**src/rtl/vga_timing_pkg.sv**
```systemverilog
// Shared timing constants, colour bit positions and coordinate type for the
// 640x480@60 Hz VGA timing generator.
package vga_timing_pkg;

  localparam int VGA_H_ACTIVE = 640;
  localparam int VGA_H_FP     = 16;
  localparam int VGA_H_SYNC   = 96;
  localparam int VGA_H_BP     = 48;
  localparam int VGA_V_ACTIVE = 480;
  localparam int VGA_V_FP     = 10;
  localparam int VGA_V_SYNC   = 2;
  localparam int VGA_V_BP     = 33;

  localparam int VGA_H_TOTAL = VGA_H_ACTIVE + VGA_H_FP + VGA_H_SYNC + VGA_H_BP;
  localparam int VGA_V_TOTAL = VGA_V_ACTIVE + VGA_V_FP + VGA_V_SYNC + VGA_V_BP;

  localparam int COLOR_R = 2;
  localparam int COLOR_G = 1;
  localparam int COLOR_B = 0;

  localparam int COORD_W = 12;
  typedef logic [COORD_W-1:0] coord_t;

endpackage

```
**src/rtl/vga_axis_counter.sv**
```systemverilog
// One timing axis: wrap counter over ACTIVE+FP+SYNC+BP with a registered
// active flag that stays aligned with the count, and a sync window decode.
module vga_axis_counter
  import vga_timing_pkg::*;
#(
  parameter int ACTIVE = VGA_H_ACTIVE,
  parameter int FP     = VGA_H_FP,
  parameter int SYNC   = VGA_H_SYNC,
  parameter int BP     = VGA_H_BP
) (
  input  logic   clk,
  input  logic   rst_n,
  input  logic   enable,
  output coord_t count,
  output logic   wrap,
  output logic   in_active,
  output logic   in_sync
);

  localparam int     TOTAL    = ACTIVE + FP + SYNC + BP;
  localparam coord_t LAST     = coord_t'(TOTAL - 1);
  localparam coord_t ACT_END  = coord_t'(ACTIVE);
  localparam coord_t SYNC_BEG = coord_t'(ACTIVE + FP);
  localparam coord_t SYNC_END = coord_t'(ACTIVE + FP + SYNC);

  coord_t count_q, count_d;
  logic   in_active_q, in_active_d;

  always_comb begin
    wrap    = enable && (count_q == LAST);
    count_d = count_q;
    if (enable) begin
      count_d = wrap ? '0 : count_q + coord_t'(1);
    end
    // Active is derived from the next count so it registers alongside it.
    in_active_d = (count_d < ACT_END);
  end

  always_ff @(posedge clk) begin
    if (!rst_n) begin
      count_q     <= '0;
      in_active_q <= 1'b1;
    end else begin
      count_q     <= count_d;
      in_active_q <= in_active_d;
    end
  end

  assign count     = count_q;
  assign in_active = in_active_q;
  assign in_sync   = (count_q >= SYNC_BEG) && (count_q < SYNC_END);

endmodule

```
**src/rtl/vga_timing_generator.sv**
```systemverilog
// VGA timing top: x/y counters with line/frame strobes, plus a one-cycle
// output stage that blanks colour and keeps sync pins aligned with it.
module vga_timing_generator
  import vga_timing_pkg::*;
#(
  parameter int   H_ACTIVE    = VGA_H_ACTIVE,
  parameter int   H_FP        = VGA_H_FP,
  parameter int   H_SYNC      = VGA_H_SYNC,
  parameter int   H_BP        = VGA_H_BP,
  parameter int   V_ACTIVE    = VGA_V_ACTIVE,
  parameter int   V_FP        = VGA_V_FP,
  parameter int   V_SYNC      = VGA_V_SYNC,
  parameter int   V_BP        = VGA_V_BP,
  parameter logic SYNC_ACTIVE = 1'b0
) (
  input  logic         CLOCK_25,
  input  logic         rst_n,
  input  logic [2:0]   color,
  output logic [11:0]  x,
  output logic [11:0]  y,
  output logic         active,
  output logic         line_start,
  output logic         frame_start,
  output logic         vga_hs,
  output logic         vga_vs,
  output logic         vga_r,
  output logic         vga_g,
  output logic         vga_b
);

  coord_t h_count, v_count;
  logic   h_wrap, v_wrap;
  logic   h_active, v_active;
  logic   h_sync, v_sync;

  vga_axis_counter #(
    .ACTIVE (H_ACTIVE),
    .FP     (H_FP),
    .SYNC   (H_SYNC),
    .BP     (H_BP)
  ) u_h_axis (
    .clk       (CLOCK_25),
    .rst_n     (rst_n),
    .enable    (1'b1),
    .count     (h_count),
    .wrap      (h_wrap),
    .in_active (h_active),
    .in_sync   (h_sync)
  );

  vga_axis_counter #(
    .ACTIVE (V_ACTIVE),
    .FP     (V_FP),
    .SYNC   (V_SYNC),
    .BP     (V_BP)
  ) u_v_axis (
    .clk       (CLOCK_25),
    .rst_n     (rst_n),
    .enable    (h_wrap),
    .count     (v_count),
    .wrap      (v_wrap),
    .in_active (v_active),
    .in_sync   (v_sync)
  );

  logic line_start_q, line_start_d;
  logic frame_start_q, frame_start_d;
  logic hs_q, hs_d;
  logic vs_q, vs_d;
  logic r_q, r_d;
  logic g_q, g_d;
  logic b_q, b_d;

  assign active = h_active & v_active;

  always_comb begin
    // v_wrap already requires h_wrap, so frame_start implies line_start.
    line_start_d  = h_wrap;
    frame_start_d = v_wrap;
    r_d  = active & color[COLOR_R];
    g_d  = active & color[COLOR_G];
    b_d  = active & color[COLOR_B];
    hs_d = h_sync ? SYNC_ACTIVE : ~SYNC_ACTIVE;
    vs_d = v_sync ? SYNC_ACTIVE : ~SYNC_ACTIVE;
  end

  always_ff @(posedge CLOCK_25) begin
    if (!rst_n) begin
      line_start_q  <= 1'b0;
      frame_start_q <= 1'b0;
      hs_q          <= ~SYNC_ACTIVE;
      vs_q          <= ~SYNC_ACTIVE;
      r_q           <= 1'b0;
      g_q           <= 1'b0;
      b_q           <= 1'b0;
    end else begin
      line_start_q  <= line_start_d;
      frame_start_q <= frame_start_d;
      hs_q          <= hs_d;
      vs_q          <= vs_d;
      r_q           <= r_d;
      g_q           <= g_d;
      b_q           <= b_d;
    end
  end

  assign x           = h_count;
  assign y           = v_count;
  assign line_start  = line_start_q;
  assign frame_start = frame_start_q;
  assign vga_hs      = hs_q;
  assign vga_vs      = vs_q;
  assign vga_r       = r_q;
  assign vga_g       = g_q;
  assign vga_b       = b_q;

endmodule
```
**config.mk**
```make
export PLATFORM = asap7
export DESIGN_NAME = vga_timing_generator
export DESIGN_NICKNAME = d
export VERILOG_FILES = /design/src/rtl/vga_timing_pkg.sv /design/src/rtl/vga_axis_counter.sv /design/src/rtl/vga_timing_generator.sv
export SDC_FILE = /design/constraint.sdc
export NUM_CORES = 1
export LEC_CHECK = 0
export ABC_AREA = 0
export CORE_ASPECT_RATIO = 0.5
export CORE_MARGIN = 2
export CORE_UTILIZATION = 66
export CORNER = WC
export CTS_CLUSTER_DIAMETER = 8
export DETAILED_ROUTE_END_ITERATION = 8
export DONT_BUFFER_PORTS = 1
export PLACE_DENSITY_LB_ADDON = 0.2
export SYNTH_ARGS = -nofsm -noshare
export SYNTH_HDL_FRONTEND = slang
export SYNTH_SLANG_ARGS = --single-unit
```
**constraint.sdc**
```tcl
# times in ps, capacitances in fF
create_clock -name CLOCK_25 -period 1190 [get_ports CLOCK_25]
set_clock_uncertainty 20 [all_clocks]
set_input_delay 119 -clock CLOCK_25 [delete_from_list [all_inputs] [get_ports CLOCK_25]]
set_output_delay 119 -clock CLOCK_25 [all_outputs]
set_load 1 [all_outputs]
```
==> results of run 1 <==
==> how the worst max path moves through the flow <==
stage                                     to  slack [ps]  cells after the start
after detailed placement  u_h_axis.in_active         626                      6
after CTS                 u_h_axis.in_active         620                      6
final                     u_h_axis.in_active         615                      6
after global placement    u_h_axis.in_active         635                      6
after floorplan           u_h_axis.in_active         694                      6
after global routing      u_h_axis.in_active         606                      6
==> synth_stat cells <==
library cell  instances
NAND2x1               5
INVx2                 1
AND3x1               16
BUFx3                 1
BUFx2                 4
OA211x2               1
NOR2x2                1
OA21x2                2
INVx1                33
AND5x1                1
NAND3x1               1
NOR2x1                5
OAI21x1               4
XOR2x2                1
OR2x2                 3
XNOR2x1               1
AO21x1                1
OR4x1                10
XNOR2x2              12
AOI211x1              1
AND2x2               12
DFFHQNx1             33
OR3x1                 9
AND4x1                7
OR5x1                 5
==> kinds of logic (layout without fill, tap and decap cells) <==
kind of cell	count (synthesis)	count (layout)	synth area share
AO/OA/AOI/OAI	9	9	0.0479
XOR/XNOR	14	14	0.103
buffers and inverters	39	42	0.0858
flip-flops	33	33	0.439
AND/OR/NAND/NOR	75	75	0.324
==> stage by stage <==
stage          instance area (sq um)  std cells  total power (uW)  hold slack, ps
2_1_floorplan                   21.9        170              28.8            83.3
3_3_place_gp                    22.4        193              28.6            87.1
3_5_place_dp                    22.4        193              28.6            88.3
4_1_cts                         23.2        201              44.6            13.6
5_1_grt                         23.2        201              45.6            8.92
6_report                        23.2        201              44.5            13.2
==> layer usage <==
| metal | up-vias | GRT usage | part of all wire |
|---|---|---|---|
| M7 | - | 0 | 0 |
| M6 | 0 | 0 | 0 |
| M5 | 0 | 0.00836 | 0.025 |
| M4 | 19 | 0.0379 | 0.17 |
| M3 | 104 | 0.0872 | 0.42 |
| M2 | 734 | 0.108 | 0.38 |
| M1 | 562 | - | - |
==> cell type report <==
type / instances / share of cell area
tap: 28 / 0.0352
clock buffer: 8 / 0.0346
inverter: 34 / 0.0648
multi-input combinational: 98 / 0.450
sequential: 33 / 0.415
==> power breakdown <==
part           total [uW]  internal [uW]  switching, uW  leakage, uW
clock                17.1           8.47           8.57       0.0127
combinational        1.18          0.538          0.447        0.196
sequential           26.3           26.0          0.240       0.0879
total                44.5           35.0           9.26        0.297
==> worst register-to-register path: cells and delay by family, from the launching register on <==
kind | cells | stage delay (ps)
and+or+nand+nor | 5 | 366
DFF | 1 | 109
AOI/OAI and AO/OA | 1 | 63
==> cells in the final DEF (no fill, tap or decap), types with 2 or more instances in the layout <==
cell,instances
AND3x1,16
OR3x1,9
INVx1,33
OR5x1,5
XNOR2x2,12
NAND2x1,5
OR4x1,10
OA21x2,2
AND4x1,7
BUFx2,5
NOR2x1,5
DFFHQNx1,33
OAI21x1,4
BUFx4f,2
OR2x2,3
AND2x2,12
==> results.md, run 1 <==
- Critical path class: flip-flop to flip-flop
- Multi-input gate area: 10.4 sq um
- Max stage delay on crit path: 126 ps
- FF-to-FF End: u_h_axis.in_active
- Worst Hold Class: input port to flip-flop
- Yosys reg bits: 33
- Sequential share of the synthesized area: 0.439
- First-pass GRT wire length: slightly above 600 um
- WL final: between 400 and 500 um
- CTS buffer count: 5
- M2 WL: ~150 um
- Arrival @ worst endpoint: between 600 and 700 ps
- Post-layout util: 0.762
- Fin. Hold Viols: 0
- GRT Total Usage: 0.0493
- M4 routed WL: roughly 67 um
- CP startpoint kind: flip-flop
- Die H: approximately 8.1 um
- Unrepaired setup endpoints after global routing: no
- Pwr Density: just under 2000 mW/mm^2
- Antenna cell count: 0
- Post-route clock period utilization: 0.484
- Max transition margin: 0.606
- Total gr overflow: 0
- FILL cells: between 100 and 150
- Post-Route Setup TNS: 0 ps
- First-pass DRT Iterations: 3
- Register area: ~9.6 sq um
- Worst path most repeated cell: OR3x1
- Top Family by Delay on Critical Path: simple AND/OR/NAND/NOR gates
- Post-layout nets: around 180
- Reg2Reg Launch Point: u_h_axis.count[4]
- Setup violations, final: 0
- Drt initial violations: 47
- Worst reg-to-reg path cell count: 6
- Core ar.: about 30 sq um
- Post-synth top area share: 0.439
- Die ar.: slightly below 100 sq um
- Worst VDD drop: 0.470 mV
- Average size of a mapped cell: between 0.1 and 0.15 sq um
- Yosys warnings: 1
- Worst Tran Pin Value: between 100 and 150 ps
- Starting Density: 0.721
- Share of layout cells above drive strength 1: 0.237
- HPWL Detailed: slightly above 300 um
- Area leader, netlist: DFFHQNx1
- Distinct cells, synth: 25
- Clock sink count: 33
- Top cells by area, synth: DFFHQNx1 44%, XNOR2x2 8.8%, INVx1 6.6%
- CTS root buffer: BUFx2
- H-tree levels: 2
- CP startpoint: u_h_axis.count[4]
- Routed vias/inst: ~7.1
- Worst skew pair latency: 76 ps
- Largest net degree at the start of global routing: 31
- Cts hold-fix bufs: 0
- # Post-CTS Setup Buffers: 0
- DRC viols: 0
- Max Freq: 1740 MHz
- Vias: between 1000 and 1500
- WL/cell: between 1.5 and 2 um
- Reg2Reg Setup Slack: slightly above 600 ps
- Crit path max fanout: 11
- Slowest cell on crit path: OR5x1
- Rows: 14
- Syn nets: ~180
- Die width: 12.2 um
- IO Count: 37
- Number of port buffers: 0
- M3 Wirelength: between 150 and 200 um
- Clk slew on worst S/H paths: 50 ps
- Leakage: 0.297 uW
- Mapped Cells: 170
- Final max-slew violation count: 0
- Final ANT Viol Nets: 0
- Max-Cap Viols: 0
- GPL Wtd Cong: 0.550
- Hold path depth: 1
- TritonCTS clock tree: done
- Post-Syn Area: 21.9 sq um
- Buffers & Inverters on Critical Path: 0
- Critical Path RT: roughly 1200 ps
- Status: finished clean
- Longest Clk Path Bufs: 2
- Crit path time final: roughly 580 ps
- Vias in the first global route: about 1300
- DP Worst Slack: around 630 ps
- Element type at the critical path end: flip-flop
- Min-delay src: color[1]
- Hold Path End: vga_g
- Area Growth Syn to Fin: 5.65%
- Worst-path cell chain: OR5x1 -> OR3x1 -> OR3x1 -> OR4x1 -> OA211x2 -> NOR2x2
- Post-CTS sizing: 0
- Setup WS post-layout: 615 ps
Note: power is estimated with default switching activity, not from simulation.
==> run 2: changes to the inputs <==
CORE_UTILIZATION = 61   (was 66)
clock period = 550 ps   (was 1190 ps; I/O delays follow)
==> run 2 against run 1 <==
Maximum frequency rose by 12%. Critical path depth did not move. Highest routed layer unchanged. Flip-flop and latch count did not move. Register-to-register slack got worse by 580 ps. Core utilization fell by 5.1 points. Largest power group unchanged. Largest cell class unchanged. Die area rose by 4.8%. Total power rose by 120%.
==> results.md, run 2 (same netlist as run 1, synthesis figures left out) <==
- Final max-slew violation count: 0 (unchanged)
- WL final: 414 um (+3.2%)
- # Post-CTS Setup Buffers: 0 (unchanged)
- Routed vias/inst: 6.71 (-5.0%)
- Final hold slack: 27.8 ps (+14.6 ps)
- Drt initial violations: 63 (+34%)
- TritonCTS clock tree: done
- Die ar.: 103 sq um (+4.8%)
- GRT Total Usage: 0.0493 (about the same)
- Combinational share of power: 0.043 (+0.016)
- Max transition margin: 0.520 (-0.0860)
- Element type at the critical path end: flip-flop
- Max-Cap Viols: 0 (unchanged)
- WL/cell: 1.91 um (-4.4%)
- Worst Tran Pin Value: 154 ps (+27.5 ps)
- CTS buffer count: 5 (unchanged)
- IO Count: 37 (unchanged)
- Max Freq: 1940 MHz (+12%)
- Largest net degree at the start of global routing: 30 (-3.2%)
- Die H: 8.24 um (+2.0%)
- Vias in the first global route: 1325 (+1.8%)
- Switching share of power: 0.214 (+0.00567)
- Seq pwr share: 0.581 (-0.009)
- Clk slew on worst S/H paths: 50 ps (about the same)
- Leakage: 0.313 uW (+5.5%)
- Share of layout cells above drive strength 1: 0.294 (+0.0571)
- Worst VDD drop: 1.22 mV (+160%)
- Multi-input gate area: 10.4 sq um (unchanged)
- Post-layout nets: 191 (+7.9%)
- HPWL Detailed: 308 um (about the same)
- Commonest cells after routing, fill and taps aside: 33 x INVx1, 33 x DFFHQNx1, 19 x BUFx2
- Crit path max fanout: 6 (-5)
- Setup violations, final: 0 (unchanged)
- Critical Path RT: 587 ps (-639 ps)
- Final ANT Viol Nets: 0 (unchanged)
- Clk network pwr share: 0.376 (-0.007)
- Register area: 9.62 sq um (unchanged)
- Worst skew pair latency: 77 ps (about the same)
- Clock sink count: 33 (unchanged)
- GPL Wtd Cong: 0.566 (+2.9%)
- H-tree levels: 2 (unchanged)
- Starting Density: 0.643 (-0.0783)
- Total gr overflow: 0 (unchanged)
- CTS root buffer: BUFx2
- FILL cells: 164 (+10%)
- Number of port buffers: 0 (unchanged)
- Placed Instances: 199 (+3.1%)
- P_sw: 20.9 uW (+130%)
- Post-layout util: 0.711 (-0.0511)
- Arrival @ worst endpoint: 551 ps (-60 ps)
- Rows: 15 (+1)
- Cell Count, Final, Fillers Out: 217 (+8.0%)
- Pwr Density: 4030 mW/mm^2 (+110%)
- First-pass DRT Iterations: 2 (-1)
- Unrepaired setup endpoints after global routing: no
- Crit path time final: 515 ps (-60.8 ps)
- Die width: 12.5 um (+2.7%)
- Critical path class: flip-flop to flip-flop
- Status: finished clean
- Int Pwr: 76.5 uW (+120%)
- Vias: 1456 (+2.6%)
- Worst Hold Class: input port to flip-flop
- Core ar.: 34.1 sq um (+12%)
- Post-Route Setup TNS: 0 ps (unchanged)
- Antenna cell count: 0 (unchanged)
- CP startpoint kind: flip-flop
- Longest Clk Path Bufs: 2 (unchanged)
- Fin. Hold Viols: 0 (unchanged)
- Area Growth Syn to Fin: 10.6%
- Post-route clock period utilization: 0.936 (+0.452)
- DRC viols: 0 (unchanged)
- First-pass GRT wire length: 640 um (+3.1%)
## run 2: cell types whose count changed in the layout (fill, tap and decap cells not counted)
cell	before	now
BUFx2	5	19
## run 2: path summary, 6_finish.rpt
check                    start            endpoint  slack [ps]  cells after the start
max          u_h_axis.count[3]  u_h_axis.in_active          35                      6
min                   color[2]               vga_r          28                      4
max reg2reg  u_h_axis.count[3]  u_h_axis.in_active          35                      6
min reg2reg  u_h_axis.count[3]   u_h_axis.count[3]          89                      2
## run 2: power groups by stage
stage	Sequential (uW)	Clock, uW	Combinational, uW
finish	56.7	36.7	4.20
global route	56.7	39.1	4.41
CTS	56.7	37.0	4.21
detailed placement	59.1	0	2.59
global placement	59.1	0	2.57
floorplan	59.1	0	2.86
## run 2: critical path: stages, from the launching register on
cell and delay (ps):
DFFHQNx1 103, OR5x1 83, OR3x1 67, OR3x1 76, OR4x1 69, OA211x2 62
NOR2x2 15
## run 2: per-layer routing
metal	wire length, um	global-route usage	vias to the layer above
M1	-	-	590
M2	162	0.106	726
M3	167	0.0834	117
M4	66	0.0386	23
M5	17	0.0155	0
M6	0	0	0
M7	0	0	-
## run 2: layout make-up
cell class	count	share of cell area
multi-input cells	98	0.430
flip-flops and latches	33	0.397
well taps	30	0.0361
clock buffers	8	0.0331
repair buffers	14	0.0421
inverters	34	0.0619
## run 2: repair_timing
action	in CTS	in global routing
gates resized for setup	0	0
hold buffers	10	0
hold endpoints to repair	31	0
## run 2: stage by stage
stage | setup slack [ps] | instance area (sq um) | power [uW]
2_1_floorplan | 53.8 | 21.9 | 62.0
3_5_place_dp | 42.5 | 22.7 | 61.7
4_1_cts | 37.3 | 24.2 | 97.9
6_report | 35.4 | 24.2 | 97.6
5_1_grt | 27.2 | 24.2 | 100
3_3_place_gp | 49.5 | 22.7 | 61.6
==> run 3: changes to the inputs <==
--- a/config.mk
+++ b/config.mk
@@ -16,2 +16,3 @@
 export PLACE_DENSITY_LB_ADDON = 0.2
+export SKIP_CTS_REPAIR_TIMING = 1
 export SYNTH_ARGS = -nofsm -noshare
==> constraint.sdc (replaced) <==
# times in ps, capacitances in fF
create_clock -name CLOCK_25 -period 550 [get_ports CLOCK_25]
set_clock_uncertainty 20 [all_clocks]
set_input_delay 82.5 -clock CLOCK_25 [delete_from_list [all_inputs] [get_ports CLOCK_25]]
set_output_delay 82.5 -clock CLOCK_25 [all_outputs]
set_load 1 [all_outputs]
==> run 3 against run 2 <==
Total power decreased by 0.19%. Critical path depth unchanged. Final cell count is 0.92% lower. Critical path type unchanged. Global-route usage is 0.15 points lower.
==> results.md, run 3 (same netlist as run 1, synthesis figures left out) <==
- GRT Total Usage: 0.0478 (-0.00151)
- Routed vias/inst: 6.74 (+0.44%)
- Die ar.: 103 sq um (unchanged)
- Buffers & Inverters on Critical Path: 0 (unchanged)
- Pwr Density: 4040 mW/mm^2 (+0.42%)
- M4 routed WL: 65 um (-1.5%)
- Worst Hold Class: input port to flip-flop
- Worst VDD drop: 1.22 mV (-0.18%)
- Area Growth Syn to Fin: 9.91%
- Rows: 15 (unchanged)
- Critical Path RT: 587 ps (about the same)
- Reg2Reg Launch Point: u_h_axis.count[3]
- IO Count: 37 (unchanged)
- Post-layout nets: 189 (-1.0%)
- Core ar.: 34.1 sq um (unchanged)
- Min-delay src: rst_n
- First-pass DRT Iterations: 2 (unchanged)
- Worst Tran Pin Value: 129 ps (-24.7 ps)
- Max stage delay on crit path: 103 ps (about the same)
- Share of layout cells above drive strength 1: 0.286 (-0.00763)
- Largest net degree at the start of global routing: 31 (+3.3%)
- First-pass GRT wire length: 618 um (-3.4%)
- Commonest cells after routing, fill and taps aside: 33 x INVx1, 33 x DFFHQNx1, 17 x BUFx2
- Number of port buffers: 0 (unchanged)
- WL final: 425 um (+2.7%)
- Post-layout util: 0.706 (-0.00427)
- Crit path time final: 515 ps (+0.00130 ps)
- Antenna cell count: 0 (unchanged)
- Max transition margin: 0.597 (+0.0772)
- TritonCTS clock tree: done
- Reg2Reg Setup Slack: 35 ps (about the same)
- FF-to-FF End: u_h_axis.in_active
- DRC viols: 0 (unchanged)
- WL/cell: 1.98 um (+3.6%)
- Worst reg-to-reg path cell count: 6 (unchanged)
- Final ANT Viol Nets: 0 (unchanged)
- Die H: 8.24 um (unchanged)
- Hold path depth: 2 (-2)
- Worst skew pair latency: 77 ps (about the same)
- Top Family by Delay on Critical Path: simple AND/OR/NAND/NOR gates
- Arrival @ worst endpoint: 552 ps (about the same)
- M3 Wirelength: 172 um (+3.0%)
- CTS root buffer: BUFx2
- Unrepaired setup endpoints after global routing: no
- Longest Clk Path Bufs: 2 (unchanged)
- HPWL Detailed: 308 um (unchanged)
- Max Freq: 1940 MHz (unchanged)
- Final max-slew violation count: 0 (unchanged)
- Vias in the first global route: 1272 (-4.0%)
- Critical path class: flip-flop to flip-flop
- H-tree levels: 2 (unchanged)
- GPL Wtd Cong: 0.566 (unchanged)
- Setup violations, final: 0 (unchanged)
- Drt initial violations: 79 (+25%)
- Element type at the critical path end: flip-flop
- Post-Route Setup TNS: 0 ps (unchanged)
- Total gr overflow: 0 (unchanged)
- Max-Cap Viols: 0 (unchanged)
- Hold Path End: u_v_axis.count[3]
- Status: finished clean
- Clock sink count: 33 (unchanged)
- Fin. Hold Viols: 0 (unchanged)
- Vias: 1449 (-0.48%)
- Starting Density: 0.643 (unchanged)
- CP startpoint: u_h_axis.count[3]
- Post-route clock period utilization: 0.936 (about the same)
- Worst-path cell chain: OR5x1 -> OR3x1 -> OR3x1 -> OR4x1 -> OA211x2 -> NOR2x2
- Die width: 12.5 um (unchanged)
- CTS buffer count: 5 (unchanged)
- Slowest cell on crit path: DFFHQNx1
- Worst path most repeated cell: OR3x1
- Clk slew on worst S/H paths: 48 ps (-2 ps)
- CP startpoint kind: flip-flop
- Leakage: 0.311 uW (-0.60%)
- Crit path max fanout: 6 (unchanged)
- M2 WL: 169 um (+4.3%)
-- run 3: changes by cell type in the layout (fill, tap and decap cells not counted) --
cell and change:
BUFx2 -2
-- run 3: worst max-delay path by stage --
stage	depth (start not counted)	slack (ps)	to
after floorplan	6	54	u_h_axis.in_active
after global placement	6	49	u_h_axis.in_active
after detailed placement	6	43	u_h_axis.in_active
after CTS	6	38	u_h_axis.in_active
after global routing	6	28	u_h_axis.in_active
final	6	35	u_h_axis.in_active
-- run 3: area by class of cell --
type | count | area (sq um)
fill | 162 | 10.0
tap | 30 | 0.875
sequential | 33 | 9.62
clock buffer | 8 | 0.802
multi-input combinational | 98 | 10.4
timing repair buffer | 12 | 0.875
inverter | 34 | 1.50
-- run 3: metrics by stage --
stage	area (sq um)	instances	setup slack, ps	power, uW	hold WS, ps
after floorplan	21.9	170	53.8	62.0	66.4
after global placement	22.7	199	49.5	61.6	66.7
after detailed placement	22.7	199	42.5	61.7	66.9
after CTS	23.5	207	37.7	96.2	-25.8
after global routing	24.1	215	27.7	100	1.55
final	24.1	215	35.4	97.4	8.45
-- run 3: report_power, final --
| part | internal, uW | switching, uW |
|---|---|---|
| logic | 1.83 | 1.93 |
| registers | 56.2 | 0.415 |
| clock network | 18.3 | 18.5 |
-- run 3: metal layers --
metal,part of all wire,GRT usage,vias up
M7,0,0,-
M6,0,0,0
M5,0.038,0.0163,0
M4,0.15,0.0386,21
M3,0.40,0.0791,106
M2,0.40,0.102,736
M1,-,-,586
-- run 3: worst register-to-register path: stages, from the launching register on --
cell and delay, ps:
DFFHQNx1 103, OR5x1 84, OR3x1 67, OR3x1 76, OR4x1 70, OA211x2 63, NOR2x2 15
